File: src/rtl/sdf_stage3_ctrl.sv
// Controller for a radix-2 single-delay-feedback FFT stage (delay depth 4, frame 32).
// Holds the sample register, the 4-entry feedback delay line, twiddle select and output register.
module sdf_stage3_ctrl (
    input  logic        clk,
    input  logic        rst_n,
    input  logic        in_valid,
    output logic        in_ready,
    input  logic [14:0] in_r,
    input  logic [14:0] in_i,
    output logic [1:0]  bf_state,
    output logic [14:0] bf_A_r,
    output logic [14:0] bf_A_i,
    output logic [15:0] bf_B_r,
    output logic [15:0] bf_B_i,
    output logic [7:0]  bf_WN_r,
    output logic [7:0]  bf_WN_i,
    input  logic [15:0] bf_out_r,
    input  logic [15:0] bf_out_i,
    input  logic [15:0] bf_SR_r,
    input  logic [15:0] bf_SR_i,
    output logic        out_valid,
    output logic [15:0] out_r,
    output logic [15:0] out_i
);

    // state   | meaning
    // IDLE    | no held sample and no flush; everything holds
    // FIRST   | idx[2]=1: out = B+A, delay line takes B-A
    // SECOND  | pending group (or flush): out = B*W, delay line takes A
    // WAITING | idx[2]=0, nothing pending: delay line fills with A
    localparam logic [1:0] S_IDLE   = 2'd0;
    localparam logic [1:0] S_FIRST  = 2'd1;
    localparam logic [1:0] S_SECOND = 2'd2;
    localparam logic [1:0] S_WAIT   = 2'd3;

    logic [4:0]  cnt;
    logic [4:0]  a_idx;
    logic        a_vld;
    logic [14:0] a_r;
    logic [14:0] a_i;
    logic [15:0] dl_r [4];
    logic [15:0] dl_i [4];

    logic        pending, pending_nxt;
    logic        fl_on, fl_on_nxt;
    logic [1:0]  fl_cnt, fl_cnt_nxt;
    logic        last31, last31_nxt;

    logic        flush_cyc;
    logic        proc_cyc;
    logic        accept;
    logic [1:0]  k;

    // Flush begins the very cycle after idx 31 if no new sample is held.
    assign flush_cyc = fl_on | (last31 & ~a_vld);
    assign proc_cyc  = a_vld | flush_cyc;
    assign in_ready  = ~flush_cyc;
    assign accept    = in_valid & in_ready;
    assign k         = a_vld ? a_idx[1:0] : fl_cnt;

    always_ff @(posedge clk or negedge rst_n) begin
        if (!rst_n) begin
            pending <= 1'b0;
            fl_on   <= 1'b0;
            fl_cnt  <= 2'd0;
            last31  <= 1'b0;
        end else begin
            pending <= pending_nxt;
            fl_on   <= fl_on_nxt;
            fl_cnt  <= fl_cnt_nxt;
            last31  <= last31_nxt;
        end
    end

    always_comb begin
        pending_nxt = pending;
        fl_on_nxt   = fl_on;
        fl_cnt_nxt  = fl_cnt;
        last31_nxt  = a_vld && (a_idx == 5'd31);
        if (bf_state == S_FIRST && k == 2'd3) begin
            pending_nxt = 1'b1;
        end else if (bf_state == S_SECOND && k == 2'd3) begin
            pending_nxt = 1'b0;
        end
        if (flush_cyc) begin
            fl_cnt_nxt = fl_cnt + 2'd1;
            fl_on_nxt  = (fl_cnt != 2'd3);
        end
    end

    always_comb begin
        bf_state = S_IDLE;
        bf_WN_r  = 8'd0;
        bf_WN_i  = 8'd0;
        if (a_vld) begin
            if (a_idx[2])     bf_state = S_FIRST;
            else if (pending) bf_state = S_SECOND;
            else              bf_state = S_WAIT;
        end else if (flush_cyc) begin
            bf_state = S_SECOND;
        end
        if (bf_state == S_SECOND) begin
            case (k)
                2'd0:    begin bf_WN_r = 8'd64;  bf_WN_i = 8'd0;   end
                2'd1:    begin bf_WN_r = 8'd45;  bf_WN_i = 8'hD3;  end
                2'd2:    begin bf_WN_r = 8'd0;   bf_WN_i = 8'hC0;  end
                default: begin bf_WN_r = 8'hD3;  bf_WN_i = 8'hD3;  end
            endcase
        end
    end

    assign bf_A_r = flush_cyc ? 15'd0 : a_r;
    assign bf_A_i = flush_cyc ? 15'd0 : a_i;
    assign bf_B_r = dl_r[3];
    assign bf_B_i = dl_i[3];

    always_ff @(posedge clk or negedge rst_n) begin
        if (!rst_n) begin
            cnt   <= 5'd0;
            a_idx <= 5'd0;
            a_vld <= 1'b0;
            a_r   <= 15'd0;
            a_i   <= 15'd0;
        end else begin
            a_vld <= accept;
            if (accept) begin
                a_idx <= cnt;
                cnt   <= cnt + 5'd1;
                a_r   <= in_r;
                a_i   <= in_i;
            end
        end
    end

    always_ff @(posedge clk or negedge rst_n) begin
        if (!rst_n) begin
            for (int n = 0; n < 4; n++) begin
                dl_r[n] <= 16'd0;
                dl_i[n] <= 16'd0;
            end
        end else if (proc_cyc) begin
            dl_r[0] <= bf_SR_r;
            dl_i[0] <= bf_SR_i;
            for (int n = 1; n < 4; n++) begin
                dl_r[n] <= dl_r[n-1];
                dl_i[n] <= dl_i[n-1];
            end
        end
    end

    always_ff @(posedge clk or negedge rst_n) begin
        if (!rst_n) begin
            out_valid <= 1'b0;
            out_r     <= 16'd0;
            out_i     <= 16'd0;
        end else if (bf_state == S_FIRST || bf_state == S_SECOND) begin
            out_valid <= 1'b1;
            out_r     <= bf_out_r;
            out_i     <= bf_out_i;
        end else begin
            out_valid <= 1'b0;
        end
    end

endmodule

File: config.mk
export PLATFORM = asap7
export DESIGN_NAME = sdf_stage3_ctrl
export DESIGN_NICKNAME = d
export VERILOG_FILES = /design/src/rtl/sdf_stage3_ctrl.sv
export SDC_FILE = /design/constraint.sdc
export NUM_CORES = 1
export LEC_CHECK = 0
export BUFFER_PORTS_ARGS = -buffer_cell BUFx2_ASAP7_75t_R
export CORE_ASPECT_RATIO = 0.5
export CORE_MARGIN = 0.75
export CORE_UTILIZATION = 38
export CORNER = BC
export DETAILED_ROUTE_END_ITERATION = 8
export GPL_TIMING_DRIVEN = 0
export PLACE_DENSITY_LB_ADDON = 0.3
export SYNTH_ARGS = -nofsm -noshare
export SYNTH_HDL_FRONTEND = slang
export SYNTH_SLANG_ARGS = --single-unit
File: constraint.sdc
# times in ps, capacitances in fF
create_clock -name clk -period 170 [get_ports clk]
set_input_delay 8.5 -clock clk [delete_from_list [all_inputs] [get_ports clk]]
set_output_delay 8.5 -clock clk [all_outputs]
set_load 1 [all_outputs]
== Yosys cells after proc, flatten, opt, wreduce, memory -nomap -nowiden ==
Index checks and enable logic that the tools add are counted.
Word-level totals
  flip-flop bits (word level): 207
  latch bits: 0
  memory bits (writable): 0
  ROM bits: 0
  input bits: 97
  output and inout port bits: 114
  word-level logic and storage cells: 55
  memories: 0
Cells by class
  $add $sub $neg: 2
  multiply operators: 0
  div/mod/pow operators: 0
  order comparisons: 0
  eq/ne operators: 7
  shifts and indexed selects: 0
  mux-type cells: 14
  bitwise gates (word level): 6
  reduce and logical (&&, ||, !) cells: 6
Operators with widths (count)
  $mux W15: 2
  $pmux W8 S3: 1
  $mux W8: 2
  $pmux W8 S2: 1
  $mux W2: 4
  $eq A2 B2 Y1 const B: 3
  $add A5 B1 Y5 const B: 1
  $eq A5 B5 Y1 const B: 1
  $eq A2 B1 Y1 const B: 2
  $mux W1: 4
  $logic_and A1 B1 Y1: 3
  $add A2 B1 Y2 const B: 1
  $and A1 B1 Y1: 2
  $logic_not A2 Y1: 1
  $ne A2 B2 Y1 const B: 1
  $not A1 Y1: 2
  $or A1 B1 Y1: 2
  $reduce_bool A2 Y1: 1
  $logic_or A1 B1 Y1: 1

== Longest topological paths before layout ==
Gate-level depths: netlist (run 1).
  depth after elaboration: 9
  mapped depth: 7
  depth with buffers taken out: 5

== Least setup slack after synthesis (run 1) ==
No wires, ideal clock.
  kind: flip-flop to flip-flop
  start: register a_vld
  end: register out_i[10]
  arrival time: 160.5 ps
  required time: 155.2 ps
  path slack: -5.3 ps
  stages on the path, launching flop included: 6
  buffers on the path: 2
  clock period less this slack: 175.3 ps
  cell sequence: DFFASRHQNx1 NAND3x2 OA21x2 BUFx3 BUFx2 AO21x1
On the way
  word-level cells in the longest chain between the ends: 7
  elaborated cells between the ends (all ways): 8
  those cells by class: eq/ne: 2; mux: 2; bitwise: 3; reduce/logical: 1
Ends and longest elaborated chain
  start: declaration: RTL line 38  | logic a_vld;
  start signal: assignment: RTL line 125  | a_vld <= accept;
  $not A1 Y1: RTL line 55  | assign flush_cyc = fl_on | (last31 & ~a_vld);
  $and A1 B1 Y1: RTL line 55
  $or A1 B1 Y1: RTL line 55
  $mux W2: RTL line 99  | end else if (flush_cyc) begin
  $mux W2 *: RTL line 95  | if (a_vld) begin
  $eq A2 B1 Y1 / $eq A2 B2 Y1 (equally long branches): RTL line 156  | end else if (bf_state == S_FIRST || bf_state == S_SECOND) begin
  $logic_or A1 B1 Y1 *: RTL line 156
  end signal: assignment: RTL line 159  | out_i <= bf_out_i;
  end: declaration: RTL line 23  | output logic [15:0] out_i
Mark *: on every way between the ends. The rest lies on a longest branch, timed or not.
A chain may end at the register's enable or synchronous reset.

== Final worst setup path (run 1) ==
  start: register a_vld
  end: output bf_WN_r[7]
On the way
  word-level cells in the longest chain between the ends: 7
  elaborated cells between the ends (all ways): 12
  those cells by class: eq/ne: 3; mux: 5; bitwise: 3; reduce/logical: 1
Ends and longest elaborated chain
  $not A1 Y1: RTL line 55
  $and A1 B1 Y1: RTL line 55
  $or A1 B1 Y1: RTL line 55
  $mux W2: RTL line 99
  $mux W2: RTL line 95
  $eq A2 B2 Y1: RTL line 102  | if (bf_state == S_SECOND) begin
  $mux W8 *: RTL line 102
  end: declaration: RTL line 15  | output logic [7:0] bf_WN_r,
Marked as above.

==> results of run 1 <==
-- cell usage after synthesis (all sizes together) (3+ instances only) --
master	count
BUF	92
NAND2	38
AND2	68
AOI21	67
XNOR2	4
XOR2	3
OA21	40
OR4	3
NOR2	125
AO21	95
INV	76
DFFASRHQN	207
-- power by group through the flow --
| stage | clock network, uW | registers, uW | logic (uW) |
|---|---|---|---|
| 2_1_floorplan | 0 | 3930 | 3800 |
| 3_3_place_gp | 0 | 4030 | 4820 |
| 3_5_place_dp | 0 | 4010 | 4860 |
| 4_1_cts | 1440 | 3970 | 5740 |
| 5_1_grt | 1490 | 4050 | 6600 |
| 6_report | 1420 | 4000 | 6340 |
-- critical path: stages, from the launching register on --
cell,delay [ps]
DFFASRHQNx1,50
BUFx6f,20
NAND2x2,7
OA21x2,24
AND4x2,32
BUFx3,15
BUFx3,11
-- worst max path at each step --
stage / endpoint / from / depth (start not counted)
2_1_floorplan: a_i[10]$_DFFE_PN0P_ / last31$_DFF_PN0_ / 7
3_3_place_gp: out_i[7]$_DFFE_PN0P_ / rst_n / 1
3_5_place_dp: bf_state[1] / a_vld$_DFF_PN0_ / 5
4_1_cts: bf_WN_r[7] / a_vld$_DFF_PN0_ / 6
5_1_grt: bf_WN_r[4] / a_vld$_DFF_PN0_ / 6
6_report: bf_WN_r[7] / a_vld$_DFF_PN0_ / 6
-- through the flow --
stage	area (um2)	std cells	hold WS, ps	power [uW]
global route	206	1817	3.21	12100
global placement	161	1368	23.3	8850
CTS	194	1704	-18.5	11200
floorplan	142	1040	-8.40	7730
finish	206	1817	4.25	11800
detailed placement	161	1370	23.3	8880
-- cells in the final DEF, fill, tap and decap left out, drive strengths merged --
| cell type | n |
|---|---|
| BUF | 747 |
| DFFASRHQN | 207 |
| TIEHI | 207 |
| NOR2 | 125 |
| AO21 | 96 |
| INV | 76 |
| AND2 | 68 |
| AOI21 | 67 |
| OA21 | 40 |
| NAND2 | 38 |
| XNOR2 | 4 |
| OR4 | 3 |
| XOR2 | 3 |
| TIELO | 3 |
| NAND3 | 2 |
| OR3 | 2 |
| OAI21 | 2 |
| AND3 | 2 |
| AND4 | 1 |
| AO211 | 1 |
| OA211 | 1 |
| OR5 | 1 |
-- metal layers --
metal | up-vias | part of all wire, % | global-route usage (%)
M7 | - | 0 | 0
M6 | 0 | 0 | 0
M5 | 0 | 4.6 | 2.28
M4 | 176 | 8.9 | 2.26
M3 | 674 | 53 | 19.8
M2 | 5800 | 33 | 19.2
M1 | 4062 | - | -
-- cell families after synthesis --
group           count (synthesis)  synth area share [%]
simple gates                  242                  16.3
other cells                     2                0.0660
compound gates                206                  15.7
xor+xnor                        7                 0.847
buf+inv                       168                  7.92
flops                         207                  59.2
-- repair_timing --
action / CTS / global route
pin swaps: 28 / 8
hold buffers: 285 / 98
setup buffers: 17 / 11
endpoints found under the hold margin: 154 / 51
resized for setup: 129 / 103
endpoints found under the setup margin: 241 / 248
cloned: 15 / 4
-- layout make-up --
type	count	area share, %
Sequential cell	207	38.1
Timing Repair Buffer	638	24.3
Multi-Input combinational cell	456	22.0
Tap cell	121	1.71
Clock buffer	19	2.36
Inverter	76	1.66
Buffer	90	5.44
Tie cell	210	4.46
-- flip-flops by register name (all words and copies together) (netlist names) --
signal,flops
a_r,15
out_valid,1
a_i,15
out_r,16
cnt,5
a_idx,5
bf_B_r,16
fl_on,1
bf_B_i,16
fl_cnt,2
dl_i,48
out_i,16
pending,1
a_vld,1
last31,1
dl_r,48
==> summary.md, run 1 <==
| Metric | Value |
|---|---|
| Skew final | 4.54 ps |
| Pwr dens | 57,100 nW/um2 |
| Crit start category | flip-flop |
| Reg2Reg Depth | 8 |
| Outcome | finished, violations left |
| TritonCTS buffer count | 12 |
| Util after Layout | 60.3% |
| Pins Over Slew Limit | 0 |
| Main area contributors after synthesis | DFFASRHQNx1 (59%), NOR2x1 (8.3%), AO21x1 (6.3%) |
| Root Buffer | BUFx8 |
| Mapped Avg Cell Area | 0.159 um2 |
| Share of power burned in registers | 34.0% |
| Total Wirelength | 3240 um |
| Slew HR | 36.1% |
| Die X | 27.9 um |
| Sink Count | 207 |
| Critical Path AT | 221 ps |
| Pre-CTS WS | -23.4 ps |
| CTS tree | built |
| Fill cells | 1,548 |
| Fmax | 4350 MHz |
| Worst-skew pair later-pin latency | 61 ps |
| Antenna diodes | 0 |
| Clock Tree Buf Depth | 3 |
| Peak VDD IR | 0.0218 V |
| Critical Path RT | 162 ps |
| Sw Pwr | 4150 uW |
| Die Area | 410 um2 |
| Final TNS setup | -4653 ps |
| Die H | 14.7 um |
| Yosys warning total | 1 |
| PortBufs | 207 |
| Final period utilization | 135% |
| Wire length on M4 | 290 um |
| Sw Ratio | 35.3% |
| # H-tree levels | 1 |
| Largest net degree at the start of global routing | 78 |
| Critical path class | reg -> out |
| Yosys cell types | 27 |
| Commonest register cell after synthesis | DFFASRHQNx1 |
| Critical path capture point type | output port |
| Synthesized area | 133 um2 |
| IO Count | 211 |
| Clock slew at reported path FFs | 19 ps |
| M2 WL | 1080 um |
| Top-area cell type share of the netlist area | 59.2% |
| Slew @ Worst Pin | 205 ps |
| Worst Slack Setup Final | -59.8 ps |
| Clock Power Share | 12.1% |
| Row Count | 48 |
| DR pass1 iterations | 2 |
| Flops & latches, synth | 207 |
| Minimum clock period | 230 ps |
| GP Congestion | 0.541 |
| Hold Fails Final Rpt | 0 |
| Final setup violation count | 229 |
| Starting Density | 38.8% |
| HP Start | bf_out_r[13] |
| Multi-input logic area | 45.2 um2 |
| DR vias | 10,700 |
| Unrepaired setup endpoints after global routing | yes |
| R2r setup slk | -36 ps |
| Vias per std cell | 5.90 |
| Synth Instances | 832 |
| Worst hold stages | 6 |
| Worst Path Max Fanout | 7 |
| Total gr overflow | 0 |
| Core ar. | 342 um2 |
| Internal Power | 7610 uW |
| Initial drt markers | 120 |
| Violations in the final reports | negative setup slack |
| DRC violations left | 0 |
| M3 wire len | 1720 um |
| Leading area contributor after synthesis | DFFASRHQNx1 |
| Routed Antenna Nets | 0 |
| Final HPWL DP | 1890 um |
| Worst Hold End | out_r[13]$_DFFE_PN0P_ |
| Seq. cell area | 78.5 um2 |
| Wire per inst | 1.78 um |
| NumNets Final | 1,788 |
| Overall global routing resource usage | 8.97% |
| Comb pwr share | 53.9% |
| Share of cells above drive strength 1 | 52.9% |
| Hold Path Class | in -> reg |
| Max cap viols | 0 |
| Vias in the first global route | 9,850 |
| Worst flop-to-flop path endpoint | a_i[6]$_DFFE_PN0P_ |
| Area grow syn2layout | 55.5% |
| Sequential area share after synthesis | 59.2% |
| Leakage power | 0.104 uW |
| First-pass GRT wire length | 4770 um |
| Asr flop ratio synth | 100% |
| Start of the worst register-to-register path | fl_on$_DFFE_PN0P_ |
(Power assumes the default switching activity.)
==> run 2, diff against run 1 <==
Settings changed: CTS_BUF_LIST from default to BUFx8_ASAP7_75t_R, TNS_END_PERCENT from default to 10.
==> summary.md, run 2 (synthesis gave the netlist of run 1 again) <==
| Metric | Value |
|---|---|
| Critical path capture point type | output port |
| IO Count | 211 (unchanged) |
| Die Area | 410 um2 (unchanged) |
| Leakage power | 0.0971 uW (-6.8%) |
| Slew @ Worst Pin | 136 ps (-68.1 ps) |
| Antenna diodes | 0 (unchanged) |
| TritonCTS buffer count | 23 (+11) |
| Slew HR | 57.3% (+21 points) |
| Fmax | 4280 MHz (-1.5%) |
| Final TNS setup | -3926 ps (+727 ps) |
| Share of cells above drive strength 1 | 51.3% (-1.6 points) |
| Final setup violation count | 174 (-24%) |
| Vias in the first global route | 10,200 (+3.2%) |
| Core ar. | 342 um2 (unchanged) |
| Row Count | 48 (unchanged) |
| Pwr dens | 55,200 nW/um2 (-3.3%) |
| Internal Power | 7040 uW (-7.5%) |
| # H-tree levels | 1 (unchanged) |
| Total gr overflow | 0 (unchanged) |
| Start of the worst register-to-register path | a_vld$_DFF_PN0_ |
| Hold Path Class | in -> reg |
| Vias per std cell | 5.87 (-0.48%) |
| Peak VDD IR | 0.0169 V (-22%) |
| Reg2Reg Depth | 7 (-1) |
| Die X | 27.9 um (unchanged) |
| Worst Slack Setup Final | -63.4 ps (-3.62 ps) |
| R2r setup slk | -21 ps (+14 ps) |
| Outcome | finished, violations left |
| DRC violations left | 0 (unchanged) |
| PortBufs | 207 (unchanged) |
| GP Congestion | 0.554 (+2.4%) |
| Most common cell after layout, fill and taps aside | BUFx2 |
| Root Buffer | BUFx8 |
| Max cap viols | 0 (unchanged) |
| Clock Tree Buf Depth | 3 (unchanged) |
| Sw Pwr | 3980 uW (-4.1%) |
| DR vias | 10,600 (-1.4%) |
| Worst setup path endpoint | bf_WN_r[7] |
| Wire per inst | 1.76 um (-1.6%) |
| Worst flop-to-flop path endpoint | out_i[9]$_DFFE_PN0P_ |
| Critical path origin | a_vld$_DFF_PN0_ |
| Pins Over Slew Limit | 0 (unchanged) |
| Crit start category | flip-flop |
| Final HPWL DP | 1950 um (+3.2%) |
| Total Wirelength | 3160 um (-2.5%) |
| Area grow syn2layout | 50.7% |
| Critical Path AT | 225 ps (+4 ps) |
| First-pass GRT wire length | 4790 um (+0.46%) |
| Overall global routing resource usage | 8.94% (-0.030 points) |
| Violations in the final reports | negative setup slack |
| NumNets Final | 1,763 (-1.4%) |
| Die H | 14.7 um (unchanged) |
| Largest net degree at the start of global routing | 80 (+2.6%) |
| Starting Density | 38.8% (unchanged) |
| Most frequent cells in the layout | BUFx2 (605), DFFASRHQNx1 (207), TIEHIx1 (207), NOR2x1 (110), AO21x1 (93) |
| Clock slew at reported path FFs | 12 ps (-7 ps) |
| Pre-CTS WS | -23.1 ps (+0.271 ps) |
| Unrepaired setup endpoints after global routing | yes |
| CTS tree | built |
| Sw Ratio | 36.1% (+0.84 points) |
| Util after Layout | 58.5% (-1.9 points) |
| Routed Antenna Nets | 0 (unchanged) |
| Skew final | 3.97 ps (-0.574 ps) |
| Critical path class | reg -> out |
| DR pass1 iterations | 4 (+2) |
| Sink Count | 207 (unchanged) |
| Share of power burned in registers | 36.3% (+2.3 points) |
| Critical Path RT | 162 ps (about the same) |
| Comb pwr share | 50.8% (-3.1 points) |
| Final period utilization | 137% (+2.1 points) |
| Minimum clock period | 233 ps (+3.62 ps) |
| Clock Power Share | 12.9% (+0.8 points) |
| Worst-skew pair later-pin latency | 61 ps (about the same) |
| Hold Fails Final Rpt | 0 (unchanged) |
| Initial drt markers | 240 (+100%) |
| Worst Path Max Fanout | 5 (-2) |
| Largest regs | dl_i x48, dl_r x48 |
run 2: cell types whose count changed in the layout (fill, tap and decap cells not counted), sizes merged:
cell / delta
BUF: -25
AO21: -1
INV: +9
run 2: metal layers:
layer  routed length (um)  GRT usage (%)  up-vias  part of all wire, %
M1                      -              -     4019                    -
M2                   1080           19.0     5754                   34
M3                   1670           19.7      604                   53
M4                    246           2.32      184                  7.8
M5                    154           2.45        0                  4.9
M6                      0              0        0                    0
M7                      0              0        -                    0
run 2: critical path: stages, from the launching register on:
cell         delay [ps]
DFFASRHQNx1          43
BUFx6f               18
BUFx12f              14
NAND2x1               7
OA21x2               21
AND4x2               32
BUFx3                15
BUFx6f               11
run 2: how the worst min path moves through the flow:
| stage | start | slack [ps] | depth (start not counted) | endpoint |
|---|---|---|---|---|
| detailed placement | bf_out_r[0] | 23 | 2 | out_r[0]$_DFFE_PN0P_ |
| global route | in_valid | 4 | 6 | a_idx[2]$_DFFE_PN0P_ |
| floorplan | rst_n | -8 | 0 | a_i[0]$_DFFE_PN0P_ |
| finish | in_valid | 6 | 6 | a_idx[2]$_DFFE_PN0P_ |
| global placement | bf_SR_i[2] | 23 | 2 | dl_i[50]$_DFFE_PN0P_ |
| CTS | bf_out_i[5] | -19 | 4 | out_i[5]$_DFFE_PN0P_ |
run 2: power by group through the flow:
stage / clock (uW) / combinational, uW / sequential, uW
global route: 1490 / 5860 / 4050
CTS: 1430 / 5330 / 3980
finish: 1420 / 5600 / 4000
floorplan: 0 / 3790 / 3930
detailed placement: 0 / 4870 / 4010
global placement: 0 / 4810 / 4030
run 2: metrics by stage:
stage / cell area [um2] / hold slack, ps / instances / power (uW)
3_3_place_gp: 161 / 23.3 / 1368 / 8840
4_1_cts: 191 / -18.5 / 1703 / 10700
6_report: 200 / 5.64 / 1800 / 11000
3_5_place_dp: 162 / 23.5 / 1371 / 8890
5_1_grt: 200 / 3.57 / 1800 / 11400
2_1_floorplan: 142 / -8.40 / 1040 / 7720
run 2: timing repair:
item                                    in CTS  in global routing
setup buffers                                6                  0
endpoints found under the setup margin     245                233
endpoints found under the hold margin      156                 49
hold buffers                               285                 97
gates cloned                                 4                  0
pin swaps                                   10                  5
gates resized for setup                     80                 59
run 2: cell type report:
class / count / area [um2]
buffer: 91 / 9.54
clock buffer: 29 / 5.07
clock inverter: 9 / 0.408
fill: 1588 / 142
inverter: 76 / 3.41
multi-input combinational: 455 / 44.4
sequential: 207 / 78.5
tap: 121 / 3.53
tie: 210 / 9.19
timing repair buffer: 602 / 45.6
